[src/rtl/sat_subtractor_pipe.sv]
// sat_subtractor_pipe: pipelined signed a-b / a+b / b-a / |a-b| with
// saturation or wrap, a travelling valid strobe and a sticky overflow flag.
// Optional build macro SAT_SUB_OVF_COUNT_EN adds the 16-bit ovf_count output.
module sat_subtractor_pipe #(
  parameter int WIDTH    = 16,
  parameter int LATENCY  = 2,
  parameter int SATURATE = 1
) (
  input  logic             clock,
  input  logic             reset,
  input  logic             in_valid,
  input  logic [1:0]       mode,
  input  logic [WIDTH-1:0] input_one,
  input  logic [WIDTH-1:0] input_two,
  input  logic             clear_sticky,
  output logic             out_valid,
  output logic [WIDTH-1:0] result,
  output logic             overflow,
`ifdef SAT_SUB_OVF_COUNT_EN
  output logic             ovf_sticky,
  output logic [15:0]      ovf_count
`else
  output logic             ovf_sticky
`endif
);

  localparam logic [WIDTH-1:0] MAXV = {1'b0, {(WIDTH-1){1'b1}}};
  localparam logic [WIDTH-1:0] MINV = {1'b1, {(WIDTH-1){1'b0}}};

  logic [WIDTH-1:0] s1_a, s1_b;
  logic [1:0]       s1_mode;
  logic             s1_vld;

  logic [WIDTH:0]   a_ext, b_ext, diff, full;
  logic             s1_ovf_raw, s1_ovf;
  logic [WIDTH-1:0] s1_res;

  // Stage 1: capture operands and mode only for accepted samples.
  always_ff @(posedge clock or posedge reset) begin
    if (reset) begin
      s1_a    <= '0;
      s1_b    <= '0;
      s1_mode <= '0;
      s1_vld  <= 1'b0;
    end else begin
      s1_vld <= in_valid;
      if (in_valid) begin
        s1_a    <= input_one;
        s1_b    <= input_two;
        s1_mode <= mode;
      end
    end
  end

  // Full-precision WIDTH+1 arithmetic, overflow detect and clamp/wrap.
  always_comb begin
    a_ext = {s1_a[WIDTH-1], s1_a};
    b_ext = {s1_b[WIDTH-1], s1_b};
    diff  = a_ext - b_ext;
    case (s1_mode)
      2'b00:   full = diff;
      2'b01:   full = a_ext + b_ext;
      2'b10:   full = b_ext - a_ext;
      default: full = diff[WIDTH] ? (~diff + 1'b1) : diff;
    endcase
    s1_ovf_raw = full[WIDTH] ^ full[WIDTH-1];
    if (s1_ovf_raw && (SATURATE != 0))
      s1_res = full[WIDTH] ? MINV : MAXV;
    else
      s1_res = full[WIDTH-1:0];
    s1_ovf = s1_ovf_raw & s1_vld;
  end

  generate
    if (LATENCY == 1) begin : g_direct
      // Stage-1 operands hold between samples, so the result holds too.
      assign out_valid = s1_vld;
      assign overflow  = s1_ovf;
      assign result    = s1_res;
    end else begin : g_pipe
      localparam int unsigned NREG = LATENCY - 1;
      logic [WIDTH-1:0] p_res [NREG];
      logic             p_ovf [NREG];
      logic             p_vld [NREG];

      // Delay line; result registers only load on valid so the output holds.
      always_ff @(posedge clock or posedge reset) begin
        if (reset) begin
          for (int unsigned i = 0; i < NREG; i++) begin
            p_res[i] <= '0;
            p_ovf[i] <= 1'b0;
            p_vld[i] <= 1'b0;
          end
        end else begin
          p_vld[0] <= s1_vld;
          p_ovf[0] <= s1_ovf;
          if (s1_vld) p_res[0] <= s1_res;
          for (int unsigned i = 1; i < NREG; i++) begin
            p_vld[i] <= p_vld[i-1];
            p_ovf[i] <= p_ovf[i-1];
            if (p_vld[i-1]) p_res[i] <= p_res[i-1];
          end
        end
      end

      assign out_valid = p_vld[NREG-1];
      assign overflow  = p_ovf[NREG-1];
      assign result    = p_res[NREG-1];
    end
  endgenerate

  // Sticky overflow flag; a new overflow beats a simultaneous clear.
  always_ff @(posedge clock or posedge reset) begin
    if (reset)
      ovf_sticky <= 1'b0;
    else if (out_valid && overflow)
      ovf_sticky <= 1'b1;
    else if (clear_sticky)
      ovf_sticky <= 1'b0;
  end

`ifdef SAT_SUB_OVF_COUNT_EN
  // Saturating overflow event counter; clear with coincident event yields 1.
  always_ff @(posedge clock or posedge reset) begin
    if (reset)
      ovf_count <= '0;
    else if (clear_sticky)
      ovf_count <= (out_valid && overflow) ? 16'd1 : '0;
    else if (out_valid && overflow && (ovf_count != '1))
      ovf_count <= ovf_count + 16'd1;
  end
`endif

endmodule

[config.mk]
export PLATFORM = ihp-sg13g2
export DESIGN_NAME = sat_subtractor_pipe
export DESIGN_NICKNAME = d
export VERILOG_FILES = /design/src/rtl/sat_subtractor_pipe.sv
export SDC_FILE = /design/constraint.sdc
export NUM_CORES = 1
export LEC_CHECK = 0
export ABC_AREA = 1
export BUFFER_PORTS_ARGS = -buffer_cell sg13g2_buf_2
export CELL_PAD_IN_SITES_DETAIL_PLACEMENT = 1
export CELL_PAD_IN_SITES_GLOBAL_PLACEMENT = 2
export CORE_ASPECT_RATIO = 0.5
export CORE_UTILIZATION = 25
export CTS_CLUSTER_SIZE = 7
export DETAILED_ROUTE_END_ITERATION = 7
export PLACE_DENSITY_LB_ADDON = 0.2
export SYNTH_ARGS = -nofsm -noshare
export SYNTH_HDL_FRONTEND = slang
export SYNTH_SLANG_ARGS = --single-unit
export TNS_END_PERCENT = 100
[constraint.sdc]
create_clock -name clock -period 4.99 [get_ports clock]
set_input_delay 0.2495 -clock clock [delete_from_list [all_inputs] [get_ports clock]]
set_output_delay 0.2495 -clock clock [all_outputs]
set_load 0.005 [all_outputs]
* Word-level counts from Yosys, hierarchy flattened
Index checks and enable logic that the tools add are counted.
Cells by class: add/subtract/negate cells 4, eq/ne operators 2, multiplexer cells 6, bitwise operators 3, reductions and logical operators 3
Operator list (number):
- 17-bit one-hot mux with 3 select lines | 1
- 16-bit by 16-bit subtractor with 17-bit output | 2
- 16-bit two-way mux | 2
- 16-bit by 16-bit adder with 17-bit output | 1
- 17-bit by 1-bit adder with 17-bit output, second input constant | 1
- 17-bit two-way mux | 1
- 17-bit NOT | 1
- 2-bit by 1-bit equality test with 1-bit output, second input constant | 1
- 2-bit equality test, second input constant | 1
- 2-bit zero test | 1
- 1-bit two-way mux | 2
- 2-bit nonzero test | 1
- 1-bit AND | 1
- 1-bit logical AND | 1
- 1-bit bitwise XOR | 1
Storage, ports and cells: bits in registers 54, input bits 38, output and inout bits 19, word-level logic and storage cells 26

* Logic depth before layout (Yosys ltp)
Gate-level depths: netlist (run 1).
depth in word-level cells 7, gate-level depth with buffers 32, depth with buffers taken out 31

* Worst setup path before layout (run 1)
No wires, ideal clock.
path kind flip-flop to flip-flop, start reg s1_mode[0], end reg g_pipe.p_res (netlist bit result[1]), library setup time 0.117 ns, arrival 2.222 ns, data required time 4.873 ns, setup slack 2.651 ns, stages on the path, launching flop included 29, path buffers 1, period minus slack after synthesis 2.339 ns, path through dfrbpq_1 inv_2 nand2_2 nand3_1 nand3_1 a21oi_2 o21ai_1 nand2_2 nand2_2 nand3_1 nand2_2 nand3_1 nand2_2 nand3_1 nand2_2 nand3_1 nand2_2 nand3_1 nand2_2 nand2_2 inv_4 a21oi_2 o21ai_1 nor2b_2 nand2_2 buf_8 nand2_2 nand2_2 nand2_2
RTL lines:
- start: declaration | RTL line 31 | logic [1:0] s1_mode;
- start signal: assignment | RTL line 50 | s1_mode <= mode;
- end signal: indexed assignment | RTL line 101 | if (p_vld[i-1]) p_res[i] <= p_res[i-1];
- end: declaration | RTL line 82 | logic [WIDTH-1:0] p_res [NREG];

* Final worst setup path (run 1)
start reg s1_mode[0], end reg g_pipe.p_res (netlist bit result[6])
Between the ends: longest elaborated chain between the ends 4, elaborated cells between the ends (all ways) 7, those cells by class eq/ne: 2; mux: 3; bitwise: 1; reduce/logical: 1
Ends and longest elaborated chain:
- 2-bit equality test, or another cell as far along | RTL line 60 | case (s1_mode)
- 17-bit one-hot mux with 3 select lines * | RTL line 60
- 16-bit two-way mux / 1-bit bitwise XOR (equally long branches) | RTL line 68, 66
- 16-bit two-way mux * | RTL line 67 | if (s1_ovf_raw && (SATURATE != 0))
Mark *: on every way between the ends. The rest lies on a longest branch, timed or not. A chain may end at the register's enable or synchronous reset.

==> results of run 1 <==
layout by cell type, fill, tap and decap left out, types with 23 or more instances in the layout:
cell      synthesis  final
xnor2_1          23     23
o21ai_1          62     62
buf_1            13     29
nor2_1           79     79
dfrbpq_1         54     54
nand3_1          31     31
buf_2             2     56
nand2_1         174    174
a21oi_1          30     30
nand2_2          43     43
inv_1            91     93
sequential cells by signal, summed over array words and instances, names as in the netlist:
register / flops
s1_a: 16
overflow: 1
out_valid: 1
s1_mode: 2
s1_vld: 1
ovf_sticky: 1
s1_b: 16
result: 16
where the power goes:
part           switching, mW  total, mW  internal (mW)
combinational          0.324      0.519          0.195
clock                  0.121      0.256          0.134
sequential            0.0309      0.717          0.686
total                  0.475       1.49           1.02
worst max path at each step:
stage	start	to	slack (ns)	cells after the start
floorplan	s1_mode[0]	result[1]	2.65	28
global placement	s1_mode[0]	result[0]	1.80	28
detailed placement	s1_mode[0]	result[6]	1.74	28
CTS	s1_mode[0]	result[6]	1.72	28
global route	s1_mode[0]	result[6]	1.36	28
finish	s1_mode[0]	result[6]	1.79	28
critical path: cells and delay by family (launching register included):
| kind | cells | cell delay, ns |
|---|---|---|
| flip-flops | 1 | 0.23 |
| AO/OA/AOI/OAI | 5 | 0.60 |
| AND/OR/NAND/NOR | 19 | 1.71 |
| buffers and inverters | 4 | 0.54 |
per-layer routing:
layer | routed length [um] | vias to the layer above | part of all wire | GRT usage
Metal1 | - | 2316 | - | -
Metal2 | 8590 | 1833 | 0.47 | 0.108
Metal3 | 9650 | 10 | 0.53 | 0.107
Metal4 | 70 | 0 | 0.0038 | 0
Metal5 | 0 | - | 0 | 0
final cells by class:
class | instances | area (um2) | area share
clock inverters | 2 | 10.9 | 0.00126
repair buffers | 85 | 719 | 0.0830
clock buffers | 9 | 212 | 0.0245
flip-flops and latches | 54 | 2650 | 0.306
inverters | 97 | 546 | 0.0631
multi-input cells | 514 | 4520 | 0.523
cell families (layout without fill, tap and decap cells):
group	Yosys count	in the layout	synth area share
AO/OA/AOI/OAI	100	100	0.120
XOR/XNOR	27	27	0.0498
buffers and inverters	114	193	0.0896
flip-flops	54	54	0.336
multiplexers	2	2	0.00461
AND/OR/NAND/NOR	385	385	0.400
stage by stage:
stage / instances / power [mW] / setup slack, ns / hold slack [ns]
after floorplan: 682 / 1.09 / 2.65 / 0.213
final: 761 / 1.49 / 1.79 / 0.204
after global routing: 761 / 1.61 / 1.36 / 0.178
after global placement: 750 / 1.25 / 1.80 / 0.227
after detailed placement: 750 / 1.26 / 1.74 / 0.225
after CTS: 761 / 1.52 / 1.72 / 0.183
==> impl_results.md, run 1 <==
* Vias at a little over 4,000
* DR WL/cell at approximately 24 um
* Post-DP Area at 8430 um2
* Setup-failing EPs final at 0
* # Post-CTS Setup Buffers at 0
* Starting density of the core at 0.260
* Worst endpoint required time at roughly 5.1 ns
* Worst-skew pair later-pin latency at roughly 0.19 ns
* Critical path type: flip-flop to flip-flop
* Reg2reg path depth at 28
* Cell Area, Synth at 7870 um2
* Crit path arrival time at around 3.3 ns
* TritonRoute pass-1 iters at 4
* # hold bufs at CTS at 0
* Sink Count at 54
* Total grt overflow at 0
* Post-DP HPWL at 15,400 um
* Tcrit/Tclk final at 0.642
* Post-route ant nets at 0
* Total Wirelength at approximately 18,000 um
* Area Growth Syn to Fin at 9.93%
* Pins over their fanout limit at 0
* Slew HR at 0.881
* Mapped Nets at 720
* Die Span Y at about 160 um
* Mapped Cells at just under 700
* Reg-to-reg endpoint: result[6]
* DIE AREA at 45,900 um2
* Largest net degree at the start of global routing at 9
* Hold Fails Final Rpt at 0
* Share of cells above drive strength 1 at 0.168
* Inserted Clock Buffers at 9
* CTS root buf: buf_8
* Clock buffer depth at 2
* Number of I/O pins at 57
* Design Area, Final at 8660 um2
* Worst Hold Path EP: ovf_sticky
* Synth Flop Type: dfrbpq_1
* RSZ-0062 raised after global routing: no
* Vias in the first global route at around 4,600
* Worst-Margin Slew at about 0.3 ns
* Worst IR Drop VDD at 2.90 mV
* Hold path startpoint: clear_sticky
* Final TNS setup at 0 ns
* Post-layout util at 0.286
* Yosys cell types at 29
* Core Rows at 32
* R2R Setup Slk at roughly 1.8 ns
* DR iter-0 viols at between 80 and 90
* CP endpoint kind: flip-flop
* N_taps at 0
* CP max-delay cell: buf_1
* Ant. Diodes at 0
* Area share of the largest cell type after synthesis at 0.336
* Cell mode on critical path: nand2_2
* Count leader, synth: nand2_1
* Resized cells post-CTS at 0
* Critical path launch point type: flip-flop
* Pwr dens at roughly 170 nW/um2
* Max-slew violation count at 0
* Fmax at ~0.31 GHz
* Area contributors post-synth: dfrbpq_1, nand2_1, nor2_1
* Area of the core at 30,300 um2
* Hold/Removal Path Class: input port to flip-flop
* GRT Total Usage at 0.0540
* CTS tree: done
* H-tree Lvls at 3
* # port buffers at 56
* First-pass GRT wire length at around 29,000 um
* Placer congestion estimate at 0.450
* Max_cap viols at 0
* Shortest period the worst path allows at approximately 3.2 ns
* Avg Cell Area, Syn at roughly 12 um2
* Post-synthesis sequential area ratio at 0.336
* Fill count at around 2,400
* Number of antenna violations at the first check in global routing at 0
* Post-synth top cells: nand2_1, inv_1, nor2_1
* Total Nets Final at about 800
* Leak Pwr at ~1300 nW
* WHS Path Cells at 2
* DRC at 0
* Outcome: finished clean
* Seq cells post-synth at 54
* Area leader, netlist: dfrbpq_1
* Post-DR vias/cell at 5.47
* Clk_skew at ~0.0094 ns
* Clock slew at reported path FFs at 0.04 ns
* CP max stage delay at around 0.25 ns
* Yosys Warn Count at 1
* Die Width at ~290 um
* RR Startpoint: s1_mode[0]
* Crit path max fanout at 8
(Power assumes the default switching activity.)
==> run 2: changes to the inputs <==
==> constraint.sdc (replaced) <==
create_clock -name clock -period 3.1 [get_ports clock]
set_input_delay 0.155 -clock clock [delete_from_list [all_inputs] [get_ports clock]]
set_output_delay 0.155 -clock clock [all_outputs]
set_load 0.005 [all_outputs]
==> run 2 against run 1 <==
Global-route usage decreased by 0.069 points; critical path depth did not move; largest power group unchanged; largest cell class unchanged; combinational power grew 69%; critical endpoint is now result[8]; sequential share of layout area fell by 0.67 points; register-to-register slack got worse by 1.5 ns.
==> impl_results.md, run 2 (synthesized netlist as in run 1, its figures left out) <==
* Multi-input gate area at 4590 um2 (was 4520 um2)
* Worst IR Drop VDD at 6.64 mV (was 2.90 mV)
* Clk_skew at 0.00557 ns (was 0.00943 ns)
* Die Width at 286 um (unchanged)
* Hold Fails Final Rpt at 0 (unchanged)
* Core Rows at 32 (unchanged)
* DR WL Metal4 at 39 um (was 70 um)
* DR WL/cell at 23.3 um (was 24.1 um)
* Outcome: finished clean (unchanged)
* Ant. Diodes at 0 (unchanged)
* Commonest non-fill, non-tap cell in the layout: nand2_1 (unchanged)
* Sequential cell area at 2650 um2 (about the same)
* Critical path launch point type: flip-flop (unchanged)
* Cell mode on critical path: nand2_2 (unchanged)
* Worst Path Buf+Inv at 5 (was 4)
* CP endpoint kind: flip-flop (unchanged)
* Slew HR at 0.876 (was 0.881)
* Fmax at 0.360 GHz (was 0.312 GHz)
* Max-slew violation count at 0 (unchanged)
* First-pass GRT wire length at 28,500 um (was 28,900 um)
* CP startpoint: s1_a[0] (was s1_mode[0])
* Sink Count at 54 (unchanged)
* Setup WS pre-CTS at 0.0603 ns (was 1.74 ns)
* Sequential fraction of design power at 0.474 (was 0.481)
* Metal2 WL at 8490 um (was 8590 um)
* Clock Power Share at 0.167 (was 0.172)
* Internal power at 1.66 mW (was 1.02 mW)
* Highest metal used: Metal4 (unchanged)
* Worst-Margin Slew at 0.310 ns (was 0.299 ns)
* Number of I/O pins at 57 (unchanged)
* Pwr dens at 275 nW/um2 (was 172 nW/um2)
* Total Nets Final at 813 (was 799)
* Total Wirelength at 18,100 um (was 18,300 um)
* N_taps at 0 (unchanged)
* Area Growth Syn to Fin at 12.5% (was 9.93%)
* Starting density of the core at 0.260 (unchanged)
* TritonRoute pass-1 iters at 4 (unchanged)
* Clock slew at reported path FFs at 0.03 ns (was 0.04 ns)
* Max_cap viols at 0 (unchanged)
* Share of cells above drive strength 1 at 0.191 (was 0.168)
* Commonest cells after routing, fill and taps aside: nand2_1, inv_1, nor2_1 (unchanged)
* GRT Total Usage at 0.0533 (was 0.0540)
* Post-route ant nets at 0 (unchanged)
* Crit path max fanout at 8 (unchanged)
* DR iter-0 viols at 130 (was 85)
* Worst-skew pair later-pin latency at 0.18 ns (was 0.19 ns)
* Crit-path leading delay family: simple AND/OR/NAND/NOR gates (unchanged)
* Sw Share at 0.317 (was 0.318)
* DRC at 0 (unchanged)
* # port buffers at 56 (unchanged)
* CP max-delay cell: dfrbpq_1 (was buf_1)
* CTS root buf: buf_8 (unchanged)
* Worst endpoint required time at 3.16 ns (was 5.05 ns)
* Area of the core at 30,300 um2 (unchanged)
* # hold bufs at CTS at 0 (unchanged)
* Hold/Removal Path Class: input port to flip-flop (unchanged)
* Final hold slack at 0.120 ns (was 0.204 ns)
* Post-DR vias/cell at 5.40 (was 5.47)
* Fill count at 2,378 (was 2,363)
* CP max stage delay at 0.20 ns (was 0.25 ns)
* Number of antenna violations at the first check in global routing at 0 (unchanged)
* DR WL Metal3 at 9550 um (was 9650 um)
* CTS tree: done (unchanged)
* Hold path startpoint: clear_sticky (unchanged)
* Gate power share at 0.359 (was 0.348)
* Tcrit/Tclk final at 0.897 (was 0.642)
* Vias at 4,186 (was 4,159)
* Final setup margin at 0.320 ns (was 1.79 ns)
* Post-DP HPWL at 15,200 um (was 15,400 um)
* Die Span Y at 160 um (unchanged)
* Pins over their fanout limit at 0 (unchanged)
* Leak Pwr at 1300 nW (was 1310 nW)
* DIE AREA at 45,900 um2 (unchanged)
* Shortest period the worst path allows at 2.78 ns (was 3.20 ns)
* Inserted Clock Buffers at 9 (unchanged)
* Critical path type: flip-flop to flip-flop (unchanged)
* Largest net degree at the start of global routing at 9 (unchanged)
* RR Startpoint: s1_a[0] (was s1_mode[0])
* Total grt overflow at 0 (unchanged)
* Vias in the first global route at 4,619 (was 4,637)
* H-tree Lvls at 3 (unchanged)
* Switch Pwr at 0.772 mW (was 0.475 mW)
* Clock buffer depth at 2 (unchanged)
* Setup-failing EPs final at 0 (unchanged)
* Placer congestion estimate at 0.450 (about the same)
* Crit path arrival time at 2.84 ns (was 3.27 ns)
-- run 2: cell count changes in the layout (fill, tap and decap cells not counted), moves of 2 or more --
cell and delta:
buf_2 +5, nor3_1 -8, nand2_1 -2, nand2_2 +2, buf_1 +6, nor3_2 +8, buf_4 +3
-- run 2: final cells by class --
class / count / area share
sequential: 54 / 0.299
inverter: 97 / 0.0619
timing repair buffer: 99 / 0.0961
clock inverter: 2 / 0.00123
clock buffer: 9 / 0.0240
multi-input combinational: 514 / 0.518
-- run 2: what timing repair did --
| item | in CTS | in global routing |
|---|---|---|
| setup endpoints to repair | 0 | 16 |
| hold endpoints to repair | 0 | 0 |
| setup buffers | 0 | 9 |
| gates resized for setup | 0 | 17 |
-- run 2: path summary, 6_finish.rpt --
check                        endpoint  slack, ns  depth (start not counted)
min in group asynchronous     s1_a[1]       0.41                          2
hold reg to reg             out_valid       0.23                          0
hold / removal             ovf_sticky       0.12                          2
setup / recovery            result[8]       0.32                         28
max in group asynchronous  result[11]       2.06                          5
setup reg to reg            result[8]       0.32                         28
-- run 2: metrics by stage --
stage / power (mW) / util / setup TNS (ns) / std cells / area (um2)
after detailed placement: 2.03 / 0.280 / 0 / 755 / 8480
after CTS: 2.45 / 0.287 / 0 / 766 / 8700
after global routing: 2.63 / 0.292 / -0.144 / 775 / 8860
after global placement: 2.02 / 0.280 / 0 / 755 / 8480
after floorplan: 1.75 / - / 0 / 682 / 7870
final: 2.44 / 0.292 / 0 / 775 / 8860
-- run 2: power by group through the flow --
stage / sequential [mW] / combinational, mW / clock [mW]
finish: 1.16 / 0.875 / 0.406
global route: 1.17 / 1.01 / 0.455
CTS: 1.16 / 0.867 / 0.427
detailed placement: 1.17 / 0.864 / 0
global placement: 1.17 / 0.853 / 0
floorplan: 1.16 / 0.594 / 0
-- run 2: routing by layer --
layer   track usage  vias to the layer above
Metal5            0                        -
Metal4            0                        0
Metal3        0.106                        6
Metal2        0.107                     1833
Metal1            -                     2347
==> run 3: changes to the inputs <==
==> constraint.sdc (replaced) <==
create_clock -name clock -period 2.6 [get_ports clock]
set_input_delay 0.13 -clock clock [delete_from_list [all_inputs] [get_ports clock]]
set_output_delay 0.13 -clock clock [all_outputs]
set_load 0.005 [all_outputs]
==> run 3 against run 2 <==
Clock-buffer cell count is the same; critical endpoint is now result[1]; wire length up 11%; final cell count is 19% higher; largest power group unchanged; clock skew increased by 0.0024 ns; setup slack lost 0.51 ns; sequential power up 19%; the run now ends with negative setup slack unresolved; highest routed layer unchanged.
==> impl_results.md, run 3 (synthesized netlist as in run 1, its figures left out) <==
* CP endpoint kind: flip-flop (unchanged)
* TritonRoute pass-1 iters at 4 (unchanged)
* Number of I/O pins at 57 (unchanged)
* Fmax at 0.358 GHz (was 0.360 GHz)
* CTS root buf: buf_8 (unchanged)
* CP max stage delay at 0.20 ns (about the same)
* Leak Pwr at 1210 nW (was 1300 nW)
* Post-DP HPWL at 16,300 um (was 15,200 um)
* Worst-skew pair later-pin latency at 0.19 ns (was 0.18 ns)
* Vias at 4,696 (was 4,186)
* Violated checks: negative setup slack
* Outcome: complete, but fails checks (was finished clean)
* Post-DP Area at 9300 um2 (was 8480 um2)
* # port buffers at 56 (unchanged)
* Die Span Y at 160 um (unchanged)
* Placer congestion estimate at 0.449 (was 0.450)
* Max_cap viols at 0 (unchanged)
* Crit path max fanout at 8 (unchanged)
* CP max-delay cell: dfrbpq_2 (was dfrbpq_1)
* GRT Total Usage at 0.0590 (was 0.0533)
* Worst endpoint required time at 2.67 ns (was 3.16 ns)
* Cell Count Post-Placement at 860 (was 755)
* Commonest non-fill, non-tap cell in the layout: buf_1 (was nand2_1)
* Core Rows at 32 (unchanged)
* Total Wirelength at 20,100 um (was 18,100 um)
* Overall power after layout at 3.20 mW (was 2.44 mW)
* CTS tree: done (unchanged)
* Post-route ant nets at 0 (unchanged)
* RSZ-0062 raised after global routing: yes
* Clock buffer depth at 2 (unchanged)
* Reg2reg path depth at 30 (was 28)
* Pwr dens at 318 nW/um2 (was 275 nW/um2)
* Total Nets Final at 964 (was 813)
* N_taps at 0 (unchanged)
* Pins over their fanout limit at 0 (unchanged)
* H-tree Lvls at 3 (unchanged)
* Setup-failing EPs final at 17 (was 0)
* Max-slew violation count at 0 (unchanged)
* Crit path arrival time at 2.86 ns (was 2.84 ns)
* Cell mode on critical path: nand2_2 (unchanged)
* Slew HR at 0.884 (was 0.876)
* Critical path type: flip-flop to flip-flop (unchanged)
* Final Non-Filler Cells at 926 (was 775)
* DR iter-0 viols at 164 (was 130)
* DIE AREA at 45,900 um2 (unchanged)
* Tcrit/Tclk final at 1.07 (was 0.897)
* Worst IR Drop VDD at 5.08 mV (was 6.64 mV)
* WHS Path Cells at 2 (unchanged)
* Inserted Clock Buffers at 9 (unchanged)
* Commonest cells after routing, fill and taps aside: buf_1, nand2_1, inv_1 (was nand2_1, inv_1, nor2_1)
* Starting density of the core at 0.260 (unchanged)
* Reg-to-reg endpoint: result[1] (was result[8])
* R2R Setup Slk at -0.19 ns (was 0.32 ns)
* Worst Hold Path EP: ovf_sticky (unchanged)
* DRC at 0 (unchanged)
* Critical path launch point type: flip-flop (unchanged)
* Vias in the first global route at 5,194 (was 4,619)
* Hold/Removal Path Class: input port to flip-flop (unchanged)
* Area of the core at 30,300 um2 (unchanged)
* Largest net degree at the start of global routing at 9 (unchanged)
* Clk_skew at 0.00793 ns (was 0.00557 ns)
* Post-DR vias/cell at 5.07 (was 5.40)
* Area Growth Syn to Fin at 28.0% (was 12.5%)
* CP startpoint: s1_a[0] (unchanged)
* Design Area, Final at 10,100 um2 (was 8860 um2)
* DR WL/cell at 21.7 um (was 23.3 um)
* Final setup margin at -0.194 ns (was 0.320 ns)
* Share of cells above drive strength 1 at 0.197 (was 0.191)
* Clock slew at reported path FFs at 0.03 ns (about the same)
* Sink Count at 54 (unchanged)
* Hold Fails Final Rpt at 0 (unchanged)
* Shortest period the worst path allows at 2.79 ns (was 2.78 ns)
* First-pass GRT wire length at 31,700 um (was 28,500 um)
* Die Width at 286 um (unchanged)
* RR Startpoint: s1_a[0] (unchanged)
* Total grt overflow at 0 (unchanged)
* Worst-Margin Slew at 0.290 ns (was 0.310 ns)
* Number of antenna violations at the first check in global routing at 0 (unchanged)
* Hold path startpoint: clear_sticky (unchanged)
* Ant. Diodes at 0 (unchanged)
[run 3: cell type report]
class                           instances  area (um2)
Fill cell                            2388       20200
Sequential cell                        54        2650
Multi-Input combinational cell        514        4620
Clock inverter                          2        10.9
Timing Repair Buffer                  250        2030
Inverter                               97         552
Clock buffer                            9         212
[run 3: worst max path at each step]
stage / endpoint / cells past startpoint
6_report: result[1] / 30
5_1_grt: result[9] / 30
4_1_cts: result[1] / 25
3_5_place_dp: result[1] / 25
3_3_place_gp: result[1] / 25
2_1_floorplan: result[1] / 28
[run 3: worst max-delay path: cells and delay by family (launching register included)]
family / cells / cell delay [ns]
AOI/OAI and AO/OA: 2 / 0.21
xor gates and xnor gates: 2 / 0.36
buffers and inverters: 4 / 0.32
DFF: 1 / 0.20
and+or+nand+nor: 22 / 1.59
[run 3: where the power goes]
group | total [mW] | switching [mW] | internal (mW)
registers | 1.38 | 0.0563 | 1.32
logic | 1.33 | 0.736 | 0.594
clock network | 0.496 | 0.237 | 0.258
[run 3: repair_timing]
item	CTS	global route
setup buffers	46	12
pin swaps	22	29
gates resized for setup	19	19
hold buffers	0	0
setup endpoints to repair	16	17
cloned	0	0
[run 3: stage by stage]
step                worst slack [ns]  setup TNS [ns]   util  hold WS (ns)
CTS                           -0.138           -1.97  0.327        0.0756
floorplan                      0.261               0      -         0.162
global route                  -0.435           -7.05  0.333        0.0781
global placement              -0.155           -2.15  0.307         0.224
finish                        -0.194           -2.88  0.333        0.0958
detailed placement            -0.216           -3.10  0.307         0.223
[run 3: layer usage]
metal	GRT usage	vias up	wire [um]
Metal2	0.124	2032	9920
Metal5	0	-	0
Metal1	-	2656	-
Metal3	0.113	8	10100
Metal4	0	0	13
